File: src/rtl/rcv_control_fsm.sv
// USB receiver control unit: frames packets from the bit timer strobes, checks SYNC,
// and writes received data bytes into the RX FIFO with sticky error reporting.
module rcv_control_fsm #(
    parameter logic [7:0] SYNC_BYTE  = 8'h80,
    parameter int         BITS_PER_B = 8
) (
    input  logic       clk,
    input  logic       rst,
    input  logic       d_edge,
    input  logic       eop,
    input  logic       shift_enable,
    input  logic       byte_received,
    input  logic [7:0] rcv_data,
    input  logic       rx_full,
    output logic       rcving,
    output logic       w_enable,
    output logic [7:0] rx_data,
    output logic       r_error
);

    localparam int CNT_W = $clog2(BITS_PER_B) + 1;

    typedef enum logic [3:0] {
        IDLE,
        START,
        CHK_SYNC,
        NOMATCH,
        RECEIVE,
        STORE,
        EOP_WAIT,
        EOP_WAIT_ERR,
        EIDLE
    } state_t;

    state_t           state;
    state_t           next_state;
    logic             next_error;
    logic             latch_byte;
    logic [CNT_W-1:0] bit_cnt;
    logic [7:0]       byte_q;

    always_comb begin
        next_state = state;
        next_error = r_error;
        latch_byte = 1'b0;
        case (state)
            IDLE: begin
                if (d_edge) begin
                    next_state = START;
                    next_error = 1'b0;
                end
            end
            START: begin
                if (byte_received) begin
                    next_state = CHK_SYNC;
                    latch_byte = 1'b1;
                end else if (eop) begin
                    next_state = EIDLE;
                    next_error = 1'b1;
                end
            end
            CHK_SYNC: begin
                if (byte_q == SYNC_BYTE) begin
                    next_state = RECEIVE;
                end else begin
                    next_state = NOMATCH;
                    next_error = 1'b1;
                end
            end
            NOMATCH: begin
                if (eop) next_state = EOP_WAIT_ERR;
            end
            RECEIVE: begin
                // A completed byte takes priority over an EOP seen in the same cycle.
                if (byte_received) begin
                    if (!rx_full) begin
                        next_state = STORE;
                        latch_byte = 1'b1;
                    end else begin
                        next_state = NOMATCH;
                        next_error = 1'b1;
                    end
                end else if (eop && shift_enable) begin
                    if (bit_cnt == '0) begin
                        next_state = EOP_WAIT;
                    end else begin
                        next_state = EOP_WAIT_ERR;
                        next_error = 1'b1;
                    end
                end
            end
            STORE:        next_state = RECEIVE;
            EOP_WAIT:     if (d_edge) next_state = IDLE;
            EOP_WAIT_ERR: if (d_edge) next_state = EIDLE;
            EIDLE: begin
                if (d_edge) begin
                    next_state = START;
                    next_error = 1'b0;
                end
            end
            default:      next_state = IDLE;
        endcase
    end

    always_ff @(posedge clk) begin
        if (rst) begin
            state    <= IDLE;
            rcving   <= 1'b0;
            w_enable <= 1'b0;
            rx_data  <= 8'h00;
            r_error  <= 1'b0;
            bit_cnt  <= '0;
        end else begin
            state    <= next_state;
            rcving   <= next_state inside {START, CHK_SYNC, NOMATCH, RECEIVE, STORE};
            w_enable <= (state == STORE);
            r_error  <= next_error;
            if (state == STORE) rx_data <= byte_q;
            if (byte_received || state == IDLE || state == EIDLE)
                bit_cnt <= '0;
            else if (shift_enable && rcving)
                bit_cnt <= bit_cnt + CNT_W'(1);
        end
    end

    // Holding register for the byte under test; only meaningful once byte_received has fired.
    always_ff @(posedge clk) begin
        if (latch_byte) byte_q <= rcv_data;
    end

endmodule

File: config.mk
export PLATFORM = asap7
export DESIGN_NAME = rcv_control_fsm
export DESIGN_NICKNAME = d
export VERILOG_FILES = /design/src/rtl/rcv_control_fsm.sv
export SDC_FILE = /design/constraint.sdc
export NUM_CORES = 1
export LEC_CHECK = 0
export BUFFER_PORTS_ARGS = -buffer_cell BUFx4_ASAP7_75t_R
export CAP_MARGIN = 5
export CORE_AREA = 0.5 0.5 7.8 8
export CORNER = TC
export CTS_BUF_LIST = BUFx8_ASAP7_75t_R
export CTS_CLUSTER_SIZE = 40
export DETAILED_ROUTE_END_ITERATION = 7
export DIE_AREA = 0 0 8.3 8.5
export SYNTH_ARGS = -nofsm -noshare
export SYNTH_HDL_FRONTEND = slang
export SYNTH_SLANG_ARGS = --single-unit
File: constraint.sdc
# times in ps, capacitances in fF
create_clock -name clk -period 710 [get_ports clk]
set_input_delay 71 -clock clk [delete_from_list [all_inputs] [get_ports clk]]
set_output_delay 71 -clock clk [all_outputs]
set_load 0.5 [all_outputs]
==> reports/qor.txt, run 1 <==
setup TNS after final layout: 0 ps
critical path peak fanout: 17
Max Clock Freq: 3365 MHz
number of synthesized register bits: 27
Max clock buf depth: 2
Pwr Total: 155.0 uW
top metal layer carrying routed signals: M5
VDD IR-drop max: 1135 uV
WL M2: 139 um
number of primary I/O pins: 26
power share of the sequential group: 49.0%
Routed wire per std cell: 1.466 um
GRT overflow: 0
Die Height: 8.500 um
leakage dissipation: 0.02203 uW
fraction of power spent switching nets: 31.23%
number of slew-limit violations in the final report: 0
worst-skew pair later-pin latency: 48 ps
class of the most critical setup path: reg2reg
PwrDens: 6515 nW/um^2
clock input transition at the sequential cells of the worst setup and hold paths: 20 ps
aggregate global-route resource usage: 6.357%
type of element launching the critical path: flip-flop
number of buffers inserted to repair setup after CTS: 0
hold violation total from the final report: 0
post-synthesis cell type count: 33
clock share of power: 20.1%
cell chain of the critical path: INVx2, AND2x2, OAI21x1, AND4x1, OA211x2
RD Place Congestion: 0.5255
Post-DRT Antenna Nets: 0
clock sinks: 27
share of cells above drive strength 1: 39.89%
clock buffers created by TritonCTS: 3
CORE AREA: 52.75 um^2
sum of routed wire length over all layers: 340 um
switching pwr: 48.41 uW
worst-case headroom to the max-slew limit: 56.68%
die footprint: 70.55 um^2
slew of the pin with the lowest slew margin: 138.6 ps
wire length of the first global-routing pass: 570 um
average instance area after synthesis: 0.1276 um^2
max-cap check violation count: 0
CP max stage delay: 88 ps
maximum number of pins on one net before global-route repair: 18
Req. time, crit path: 748 ps
number of nets in the final layout: 194
time the final worst path needs with I/O delays and setup: 297.2 ps
M4 WL post-DR: 23 um
root buffer cell: BUFx8_ASAP7_75t_R
DR vias/cell: 6.121
CP arrival: 335 ps
horizontal die dimension: 8.300 um
warning count from the yosys run: 1
category of the worst setup path capture point: flip-flop
run status: complete, no violations
quantity of I/O buffers inserted on ports: 25
leading cell type in the layout, fill and taps excluded: DFFHQNx1_ASAP7_75t_R
min-delay worst type: in2reg
cell type of the slowest stage on the worst timing path: DFFHQNx1_ASAP7_75t_R
iteration count of the initial detailed-routing pass: 2
Primary FF master, synth: DFFHQNx1_ASAP7_75t_R
number of global-route vias before repair: 1353
Post-Synthesis Cells: 158
combinational fraction of design power: 30.9%
number of hold buffers added after CTS: 0
share of async-settable or async-resettable flops after synthesis: 0%
commonest cells after routing, fill and taps aside: DFFHQNx1_ASAP7_75t_R, BUFx4_ASAP7_75t_R, NAND2x1_ASAP7_75t_R
count of routing violations after the opening detailed-route iteration: 30
length of routed M3 wiring: 161 um
Post-DP HPWL: 254.9 um
cell row count: 27
Mapped Nets: 173
Int Pwr: 106.6 uW
CTS tree: built
H-tree lvl count: 1
post-synthesis sequential area ratio: 39.05%
cell area after synthesis: 20.16 um^2
final-report setup violation count: 0
number of antenna repair diodes: 0
starting density of the core: 38.23%
unrepaired setup endpoints after global routing: no
final worst path period share: 41.85%
cells resized by post-CTS repair: 0
total vias in the final route: 1420
layout overhead on the synthesized area: 18.01%
DRC violation count after routing: 0
worst setup skew after layout: 2.782 ps
==> critical path, delay by kind of cell (launching register included) <==
family	cells	cell delay [ps]
AO/OA/AOI/OAI	2	92
flip-flops	1	88
buffers and inverters	1	34
AND/OR/NAND/NOR	2	72
==> cell type report <==
cell class / count / area [um^2]
well taps: 54 / 1.575
repair buffers: 25 / 2.552
clock buffers: 3 / 0.5249
fillers: 268 / 28.96
inverters: 23 / 1.079
multi-input cells: 99 / 10.07
flip-flops and latches: 27 / 7.873
clock inverters: 1 / 0.1166
==> power groups by stage <==
stage,Clock [uW],Sequential [uW],Combinational [uW]
after floorplan,0,73.4,45.9
after global placement,0,77.7,47.1
after detailed placement,0,77.7,47.5
after CTS,31.9,75.9,47.8
after global routing,32.7,76.7,50.1
final,31.2,76.0,47.8
==> metal layers <==
metal / vias to the layer above / GRT usage [%]
M4: 22 / 1.614
M1: 584 / -
M7: - / 0
M3: 82 / 12.72
M2: 732 / 13.78
M6: 0 / 0
M5: 0 / 2.815
==> worst paths after layout <==
kind | start | to | slack (ps) | depth (start not counted)
setup / recovery | state[0]$_SDFF_PP0_ | r_error$_SDFFE_PP0P_ | 413 | 5
hold / removal | rst | state[3]$_SDFF_PP0_ | 40 | 2
setup reg to reg | state[0]$_SDFF_PP0_ | r_error$_SDFFE_PP0P_ | 413 | 5
hold reg to reg | bit_cnt[2]$_SDFFE_PP0P_ | bit_cnt[2]$_SDFFE_PP0P_ | 70 | 2
==> sequential cells by signal (all words and copies together) (netlist names) <==
register,flops
rcving,1
byte_q,8
r_error,1
bit_cnt,4
w_enable,1
state,4
rx_data,8
==> Yosys cell counts, types with 2 or more instances <==
cell / count / area [um^2]
AO32x1_ASAP7_75t_R: 2 / 0.2333
AOI21x1_ASAP7_75t_R: 2 / 0.2333
AO21x1_ASAP7_75t_R: 4 / 0.3499
INVx1_ASAP7_75t_R: 21 / 0.9185
NAND2x1_ASAP7_75t_R: 24 / 2.100
OA211x2_ASAP7_75t_R: 14 / 1.633
OR5x1_ASAP7_75t_R: 2 / 0.2333
OR3x1_ASAP7_75t_R: 4 / 0.3499
OA21x2_ASAP7_75t_R: 11 / 1.123
DFFHQNx1_ASAP7_75t_R: 27 / 7.873
BUFx6f_ASAP7_75t_R: 3 / 0.4374
BUFx3_ASAP7_75t_R: 2 / 0.1750
OR2x2_ASAP7_75t_R: 2 / 0.1750
AND4x1_ASAP7_75t_R: 4 / 0.4082
AND3x1_ASAP7_75t_R: 7 / 0.6124
AND4x2_ASAP7_75t_R: 3 / 0.3499
OAI21x1_ASAP7_75t_R: 3 / 0.3499
OR4x1_ASAP7_75t_R: 3 / 0.3062
AND2x2_ASAP7_75t_R: 5 / 0.4374
BUFx2_ASAP7_75t_R: 2 / 0.1458
==> through the flow <==
stage               hold WS, ps  worst slack, ps  utilization [%]  instances  cell area, um^2
finish                    40.10            412.8            45.11        232            23.79
global route              40.63            405.1            45.11        232            23.79
CTS                       39.81            415.9            45.11        232            23.79
detailed placement        69.66            412.8            43.89        228            23.15
global placement          68.48            416.0            43.89        228            23.15
floorplan                 66.58            464.0                -        158            20.16
==> cell families after synthesis <==
kind of cell,Yosys count,share of synthesized area [%]
buf+inv,32,10.99
compound gates,38,20.82
flops,27,39.05
simple gates,60,28.34
xor+xnor,1,0.7954
(Power assumes the default switching activity.)
==> run 2, diff against run 1 <==
clock period = 310 ps   (was 710 ps; I/O delays follow)
==> reports/qor.txt, run 2 (synthesis results as in run 1) <==
run status: complete, no violations
hold violation total from the final report: 0 (unchanged)
wire length of the first global-routing pass: 580 um (+1.8%)
critical path peak fanout: 10 (-7)
layout overhead on the synthesized area: 20.10%
filler cell count in the final layout: 273 (+1.9%)
leading cell type in the layout, fill and taps excluded: DFFHQNx1_ASAP7_75t_R
r2r worst-path depth: 5 (unchanged)
min-delay worst type: in2reg
number of primary I/O pins: 26 (unchanged)
Post-DP HPWL: 261.1 um (+2.4%)
register area: 7.873 um^2 (unchanged)
Max Clock Freq: 3726 MHz (+11%)
worst-skew pair later-pin latency: 48 ps (about the same)
class of the most critical setup path: reg2reg
total vias in the final route: 1458 (+2.7%)
final-report setup violation count: 0 (unchanged)
horizontal die dimension: 8.300 um (unchanged)
maximum number of pins on one net before global-route repair: 18 (unchanged)
post-place setup slack: 45.31 ps (-367.5 ps)
Post-DRT Antenna Nets: 0 (unchanged)
worst-case headroom to the max-slew limit: 67.44% (+11 points)
post-placement cell area: 23.50 um^2 (+1.5%)
clock sinks: 27 (unchanged)
H-tree lvl count: 1 (unchanged)
slack of the worst reg-to-reg path: 42 ps (-371 ps)
Routed wire per std cell: 1.447 um (-1.2%)
number of global-route vias before repair: 1358 (+0.37%)
Max clock buf depth: 2 (unchanged)
unrepaired setup endpoints after global routing: no
number of buffers inserted to repair setup after CTS: 0 (unchanged)
DR vias/cell: 6.152 (+0.51%)
GRT overflow: 0 (unchanged)
cell row count: 27 (unchanged)
die footprint: 70.55 um^2 (unchanged)
type of element launching the critical path: flip-flop
commonest cells after routing, fill and taps aside: DFFHQNx1_ASAP7_75t_R, BUFx4_ASAP7_75t_R, NAND2x1_ASAP7_75t_R
quantity of I/O buffers inserted on ports: 25 (unchanged)
RD Place Congestion: 0.5185 (-1.3%)
Crit Reg-Reg Startpoint: state[2]$_SDFF_PP0_
length of routed M3 wiring: 162 um (+0.62%)
number of slew-limit violations in the final report: 0 (unchanged)
number of antenna repair diodes: 0 (unchanged)
Die Height: 8.500 um (unchanged)
iteration count of the initial detailed-routing pass: 2 (unchanged)
Final WS setup: 41.64 ps (-371.2 ps)
Critical R2R Capture: rcving$_SDFF_PP0_
Core Util, Final: 45.91% (+0.80 points)
slew of the pin with the lowest slew margin: 104.2 ps (-34.43 ps)
leakage dissipation: 0.02280 uW (+3.5%)
Critical Path End: rcving$_SDFF_PP0_
starting density of the core: 38.23% (unchanged)
CP arrival: 313 ps (-22 ps)
Req. time, crit path: 354 ps (-393 ps)
time the final worst path needs with I/O delays and setup: 268.4 ps (-28.81 ps)
VDD IR-drop max: 3164 uV (+180%)
cell area after layout: 24.22 um^2 (+1.8%)
M4 WL post-DR: 22 um (-4.3%)
CORE AREA: 52.75 um^2 (unchanged)
biggest registers after layout: byte_q x8, rx_data x8
root buffer cell: BUFx8_ASAP7_75t_R
top metal layer carrying routed signals: M5
sum of routed wire length over all layers: 343 um (+0.88%)
footprint of the multi-input gates: 10.07 um^2 (unchanged)
number of nets in the final layout: 199 (+2.6%)
category of the worst setup path capture point: flip-flop
DRC violation count after routing: 0 (unchanged)
CTS tree: built
PwrDens: 14770 nW/um^2 (+130%)
count of routing violations after the opening detailed-route iteration: 31 (+3.3%)
clock buffers created by TritonCTS: 3 (unchanged)
worst setup skew after layout: 2.790 ps (+0.007960 ps)
max-cap check violation count: 0 (unchanged)
setup TNS after final layout: 0 ps (unchanged)
final worst path period share: 86.57% (+45 points)
Setup crit start: state[2]$_SDFF_PP0_
share of cells above drive strength 1: 41.53% (+1.6 points)
aggregate global-route resource usage: 6.485% (+0.13 points)
clock input transition at the sequential cells of the worst setup and hold paths: 20 ps (about the same)
WL M2: 146 um (+5.0%)
run 2: worst min path at each step:
stage / startpoint / to / slack, ps / depth (start not counted)
after floorplan: rst / state[3]$_SDFF_PP0_ / 28 / 1
after global placement: rst / state[3]$_SDFF_PP0_ / 52 / 2
after detailed placement: rst / state[3]$_SDFF_PP0_ / 53 / 2
after CTS: rcv_data[7] / byte_q[7]$_DFFE_PP_ / 13 / 2
after global routing: rcv_data[7] / byte_q[7]$_DFFE_PP_ / 12 / 2
final: rcv_data[0] / byte_q[0]$_DFFE_PP_ / 12 / 2
run 2: metrics by stage:
stage | hold WS (ps) | cells | power, uW
3_3_place_gp | 52.04 | 232 | 288.3
6_report | 12.31 | 237 | 357.6
5_1_grt | 11.92 | 237 | 368.7
4_1_cts | 12.76 | 237 | 359.2
2_1_floorplan | 28.34 | 158 | 273.2
3_5_place_dp | 52.63 | 232 | 289.8
run 2: timing repair:
action                                  4_1_cts  5_1_grt
endpoints found under the setup margin        0        0
endpoints found under the hold margin         1        0
hold buffers                                  1        0
resized for setup                             0        0
run 2: metal layers:
| metal | global-route usage [%] | vias up |
|---|---|---|
| M3 | 12.16 | 78 |
| M2 | 15.73 | 767 |
| M6 | 0 | 0 |
| M1 | - | 594 |
| M4 | 1.195 | 19 |
| M7 | 0 | - |
| M5 | 2.495 | 0 |
run 2: critical path: stages, from the launching register on:
cell                  delay, ps
DFFHQNx1_ASAP7_75t_R         96
NOR2x2_ASAP7_75t_R           26
AO32x1_ASAP7_75t_R           34
AO32x1_ASAP7_75t_R           38
OR4x1_ASAP7_75t_R            38
OA211x2_ASAP7_75t_R          32
run 2: layout make-up:
cell class              instances  share of cell area (%)
repair buffers                 30                   12.28
multi-input cells              99                   41.60
well taps                      54                   6.502
clock buffers                   3                   2.167
flip-flops and latches         27                   32.51
inverters                      23                   4.455
clock inverters                 1                  0.4816
run 2: report_power, final:
group	internal [uW]	leakage (uW)	switching, uW
Clock	35.6	0.000870	36.0
Combinational	66.8	0.0159	47.9
Sequential	144	0.00601	27.0
==> run 3, diff against run 2 <==
CORE_AREA = 0.5 0.5 7.5 8.4   (was 0.5 0.5 7.8 8)
DIE_AREA = 0 0 8 8.9   (was 0 0 8.3 8.5)
==> reports/qor.txt, run 3 (synthesis results as in run 1) <==
Hold Path Origin: rcv_data[7]
iteration count of the initial detailed-routing pass: 3 (+1)
total vias in the final route: 1441 (-1.2%)
final worst path period share: 86.84% (+0.27 points)
worst-skew pair later-pin latency: 47 ps (about the same)
layout overhead on the synthesized area: 20.68%
final-report setup violation count: 0 (unchanged)
Max clock buf depth: 2 (unchanged)
Post-DRT Antenna Nets: 0 (unchanged)
min-delay worst type: in2reg
Int Pwr: 246.7 uW (about the same)
biggest registers after layout: byte_q x8, rx_data x8
Routed wire per std cell: 1.423 um (-1.7%)
power share of the sequential group: 47.8% (about the same)
number of primary I/O pins: 26 (unchanged)
share of cells above drive strength 1: 41.53% (unchanged)
commonest cells after routing, fill and taps aside: DFFHQNx1_ASAP7_75t_R, BUFx4_ASAP7_75t_R, NAND2x1_ASAP7_75t_R
CP arrival: 313 ps (about the same)
number of nets in the final layout: 199 (unchanged)
starting density of the core: 37.26% (-0.97 points)
count of routing violations after the opening detailed-route iteration: 52 (+68%)
Post-DP HPWL: 262.4 um (+0.50%)
run status: complete, no violations
combinational fraction of design power: 32.2% (about the same)
number of antenna repair diodes: 0 (unchanged)
PwrDens: 14680 nW/um^2 (-0.62%)
clock sinks: 27 (unchanged)
wire length of the first global-routing pass: 575 um (-0.86%)
H-tree lvl count: 1 (unchanged)
VDD IR-drop max: 3193 uV (+0.93%)
cell row count: 29 (+7.4%)
quantity of I/O buffers inserted on ports: 25 (unchanged)
setup TNS after final layout: 0 ps (unchanged)
sum of routed wire length over all layers: 343 um (unchanged)
slew of the pin with the lowest slew margin: 103.7 ps (-0.5195 ps)
number of buffers inserted to repair setup after CTS: 0 (unchanged)
hold violation total from the final report: 0 (unchanged)
critical path peak fanout: 10 (unchanged)
aggregate global-route resource usage: 6.079% (-0.41 points)
number of placed instances, taps included: 236 (+1.7%)
GRT overflow: 0 (unchanged)
die footprint: 71.20 um^2 (+0.92%)
class of the most critical setup path: reg2reg
DRC violation count after routing: 0 (unchanged)
max-cap check violation count: 0 (unchanged)
clock input transition at the sequential cells of the worst setup and hold paths: 20 ps (about the same)
CTS tree: built
category of the worst setup path capture point: flip-flop
leakage dissipation: 0.02280 uW (unchanged)
filler cell count in the final layout: 284 (+4.0%)
CORE AREA: 54.12 um^2 (+2.6%)
clock share of power: 20.0% (about the same)
clock buffers created by TritonCTS: 3 (unchanged)
unrepaired setup endpoints after global routing: no
number of global-route vias before repair: 1358 (unchanged)
number of slew-limit violations in the final report: 0 (unchanged)
Req. time, crit path: 354 ps (about the same)
horizontal die dimension: 8 um (-3.6%)
switching pwr: 110.4 uW (-0.45%)
Crit Reg-Reg Startpoint: state[2]$_SDFF_PP0_
Setup crit start: state[2]$_SDFF_PP0_
final cell count without fillers: 241 (+1.7%)
fraction of power spent switching nets: 30.91% (-0.095 points)
root buffer cell: BUFx8_ASAP7_75t_R
RD Place Congestion: 0.5066 (-2.3%)
Max Clock Freq: 3715 MHz (-0.31%)
leading cell type in the layout, fill and taps excluded: DFFHQNx1_ASAP7_75t_R
DR vias/cell: 5.979 (-2.8%)
time the final worst path needs with I/O delays and setup: 269.2 ps (+0.8407 ps)
Die Height: 8.900 um (+4.7%)
type of element launching the critical path: flip-flop
worst-case headroom to the max-slew limit: 67.60% (+0.16 points)
worst setup skew after layout: 2.654 ps (-0.1359 ps)
maximum number of pins on one net before global-route repair: 18 (unchanged)
[run 3: cell counts in the layout (fill, tap and decap cells not counted)]
Identical to the previous run, type by type.
[run 3: area by class of cell]
type	count	area (um^2)	share of cell area, %
sequential	27	7.873	32.35
multi-input combinational	99	10.07	41.40
clock buffer	3	0.5249	2.157
clock inverter	1	0.1166	0.4793
tap	58	1.691	6.950
timing repair buffer	30	2.974	12.22
inverter	23	1.079	4.434
[run 3: power by group through the flow]
stage / registers, uW / clock network (uW) / logic, uW
floorplan: 168 / 0 / 105
global placement: 175 / 0 / 113
global route: 172 / 75.1 / 121
CTS: 171 / 72.7 / 115
detailed placement: 175 / 0 / 114
finish: 171 / 71.2 / 115
[run 3: final timing paths]
check	to	slack, ps	depth (start not counted)
setup / recovery	rcving$_SDFF_PP0_	41	5
hold / removal	byte_q[7]$_DFFE_PP_	13	2
setup reg to reg	rcving$_SDFF_PP0_	41	5
hold reg to reg	bit_cnt[1]$_SDFFE_PP0P_	71	2
[run 3: per-layer routing]
metal	GRT usage, %	vias to the layer above	wire length [um]
M1	-	594	-
M2	13.49	757	135
M6	0	0	0
M7	0	-	0
M5	2.213	0	12
M3	12.04	72	171
M4	1.773	18	23
[run 3: what timing repair did]
| action | CTS | global route |
|---|---|---|
| hold endpoints to repair | 1 | 0 |
| hold buffers | 1 | 0 |
| gates resized for setup | 0 | 0 |
[run 3: metrics by stage]
step | power, uW | worst slack [ps] | util (%) | instance area (um^2) | hold WS, ps
3_5_place_dp | 289.2 | 45.71 | 43.64 | 23.62 | 52.52
3_3_place_gp | 288.1 | 48.90 | 43.64 | 23.62 | 51.97
4_1_cts | 358.5 | 43.64 | 44.96 | 24.33 | 12.60
5_1_grt | 368.3 | 37.23 | 44.96 | 24.33 | 11.69
2_1_floorplan | 273.2 | 72.48 | - | 20.16 | 28.34
6_report | 357.1 | 40.80 | 44.96 | 24.33 | 12.68
[run 3: worst max-delay path, stage by stage, from the launching register on]
cell,delay [ps]
DFFHQNx1_ASAP7_75t_R,96
NOR2x2_ASAP7_75t_R,26
AO32x1_ASAP7_75t_R,34
AO32x1_ASAP7_75t_R,38
OR4x1_ASAP7_75t_R,39
OA211x2_ASAP7_75t_R,32
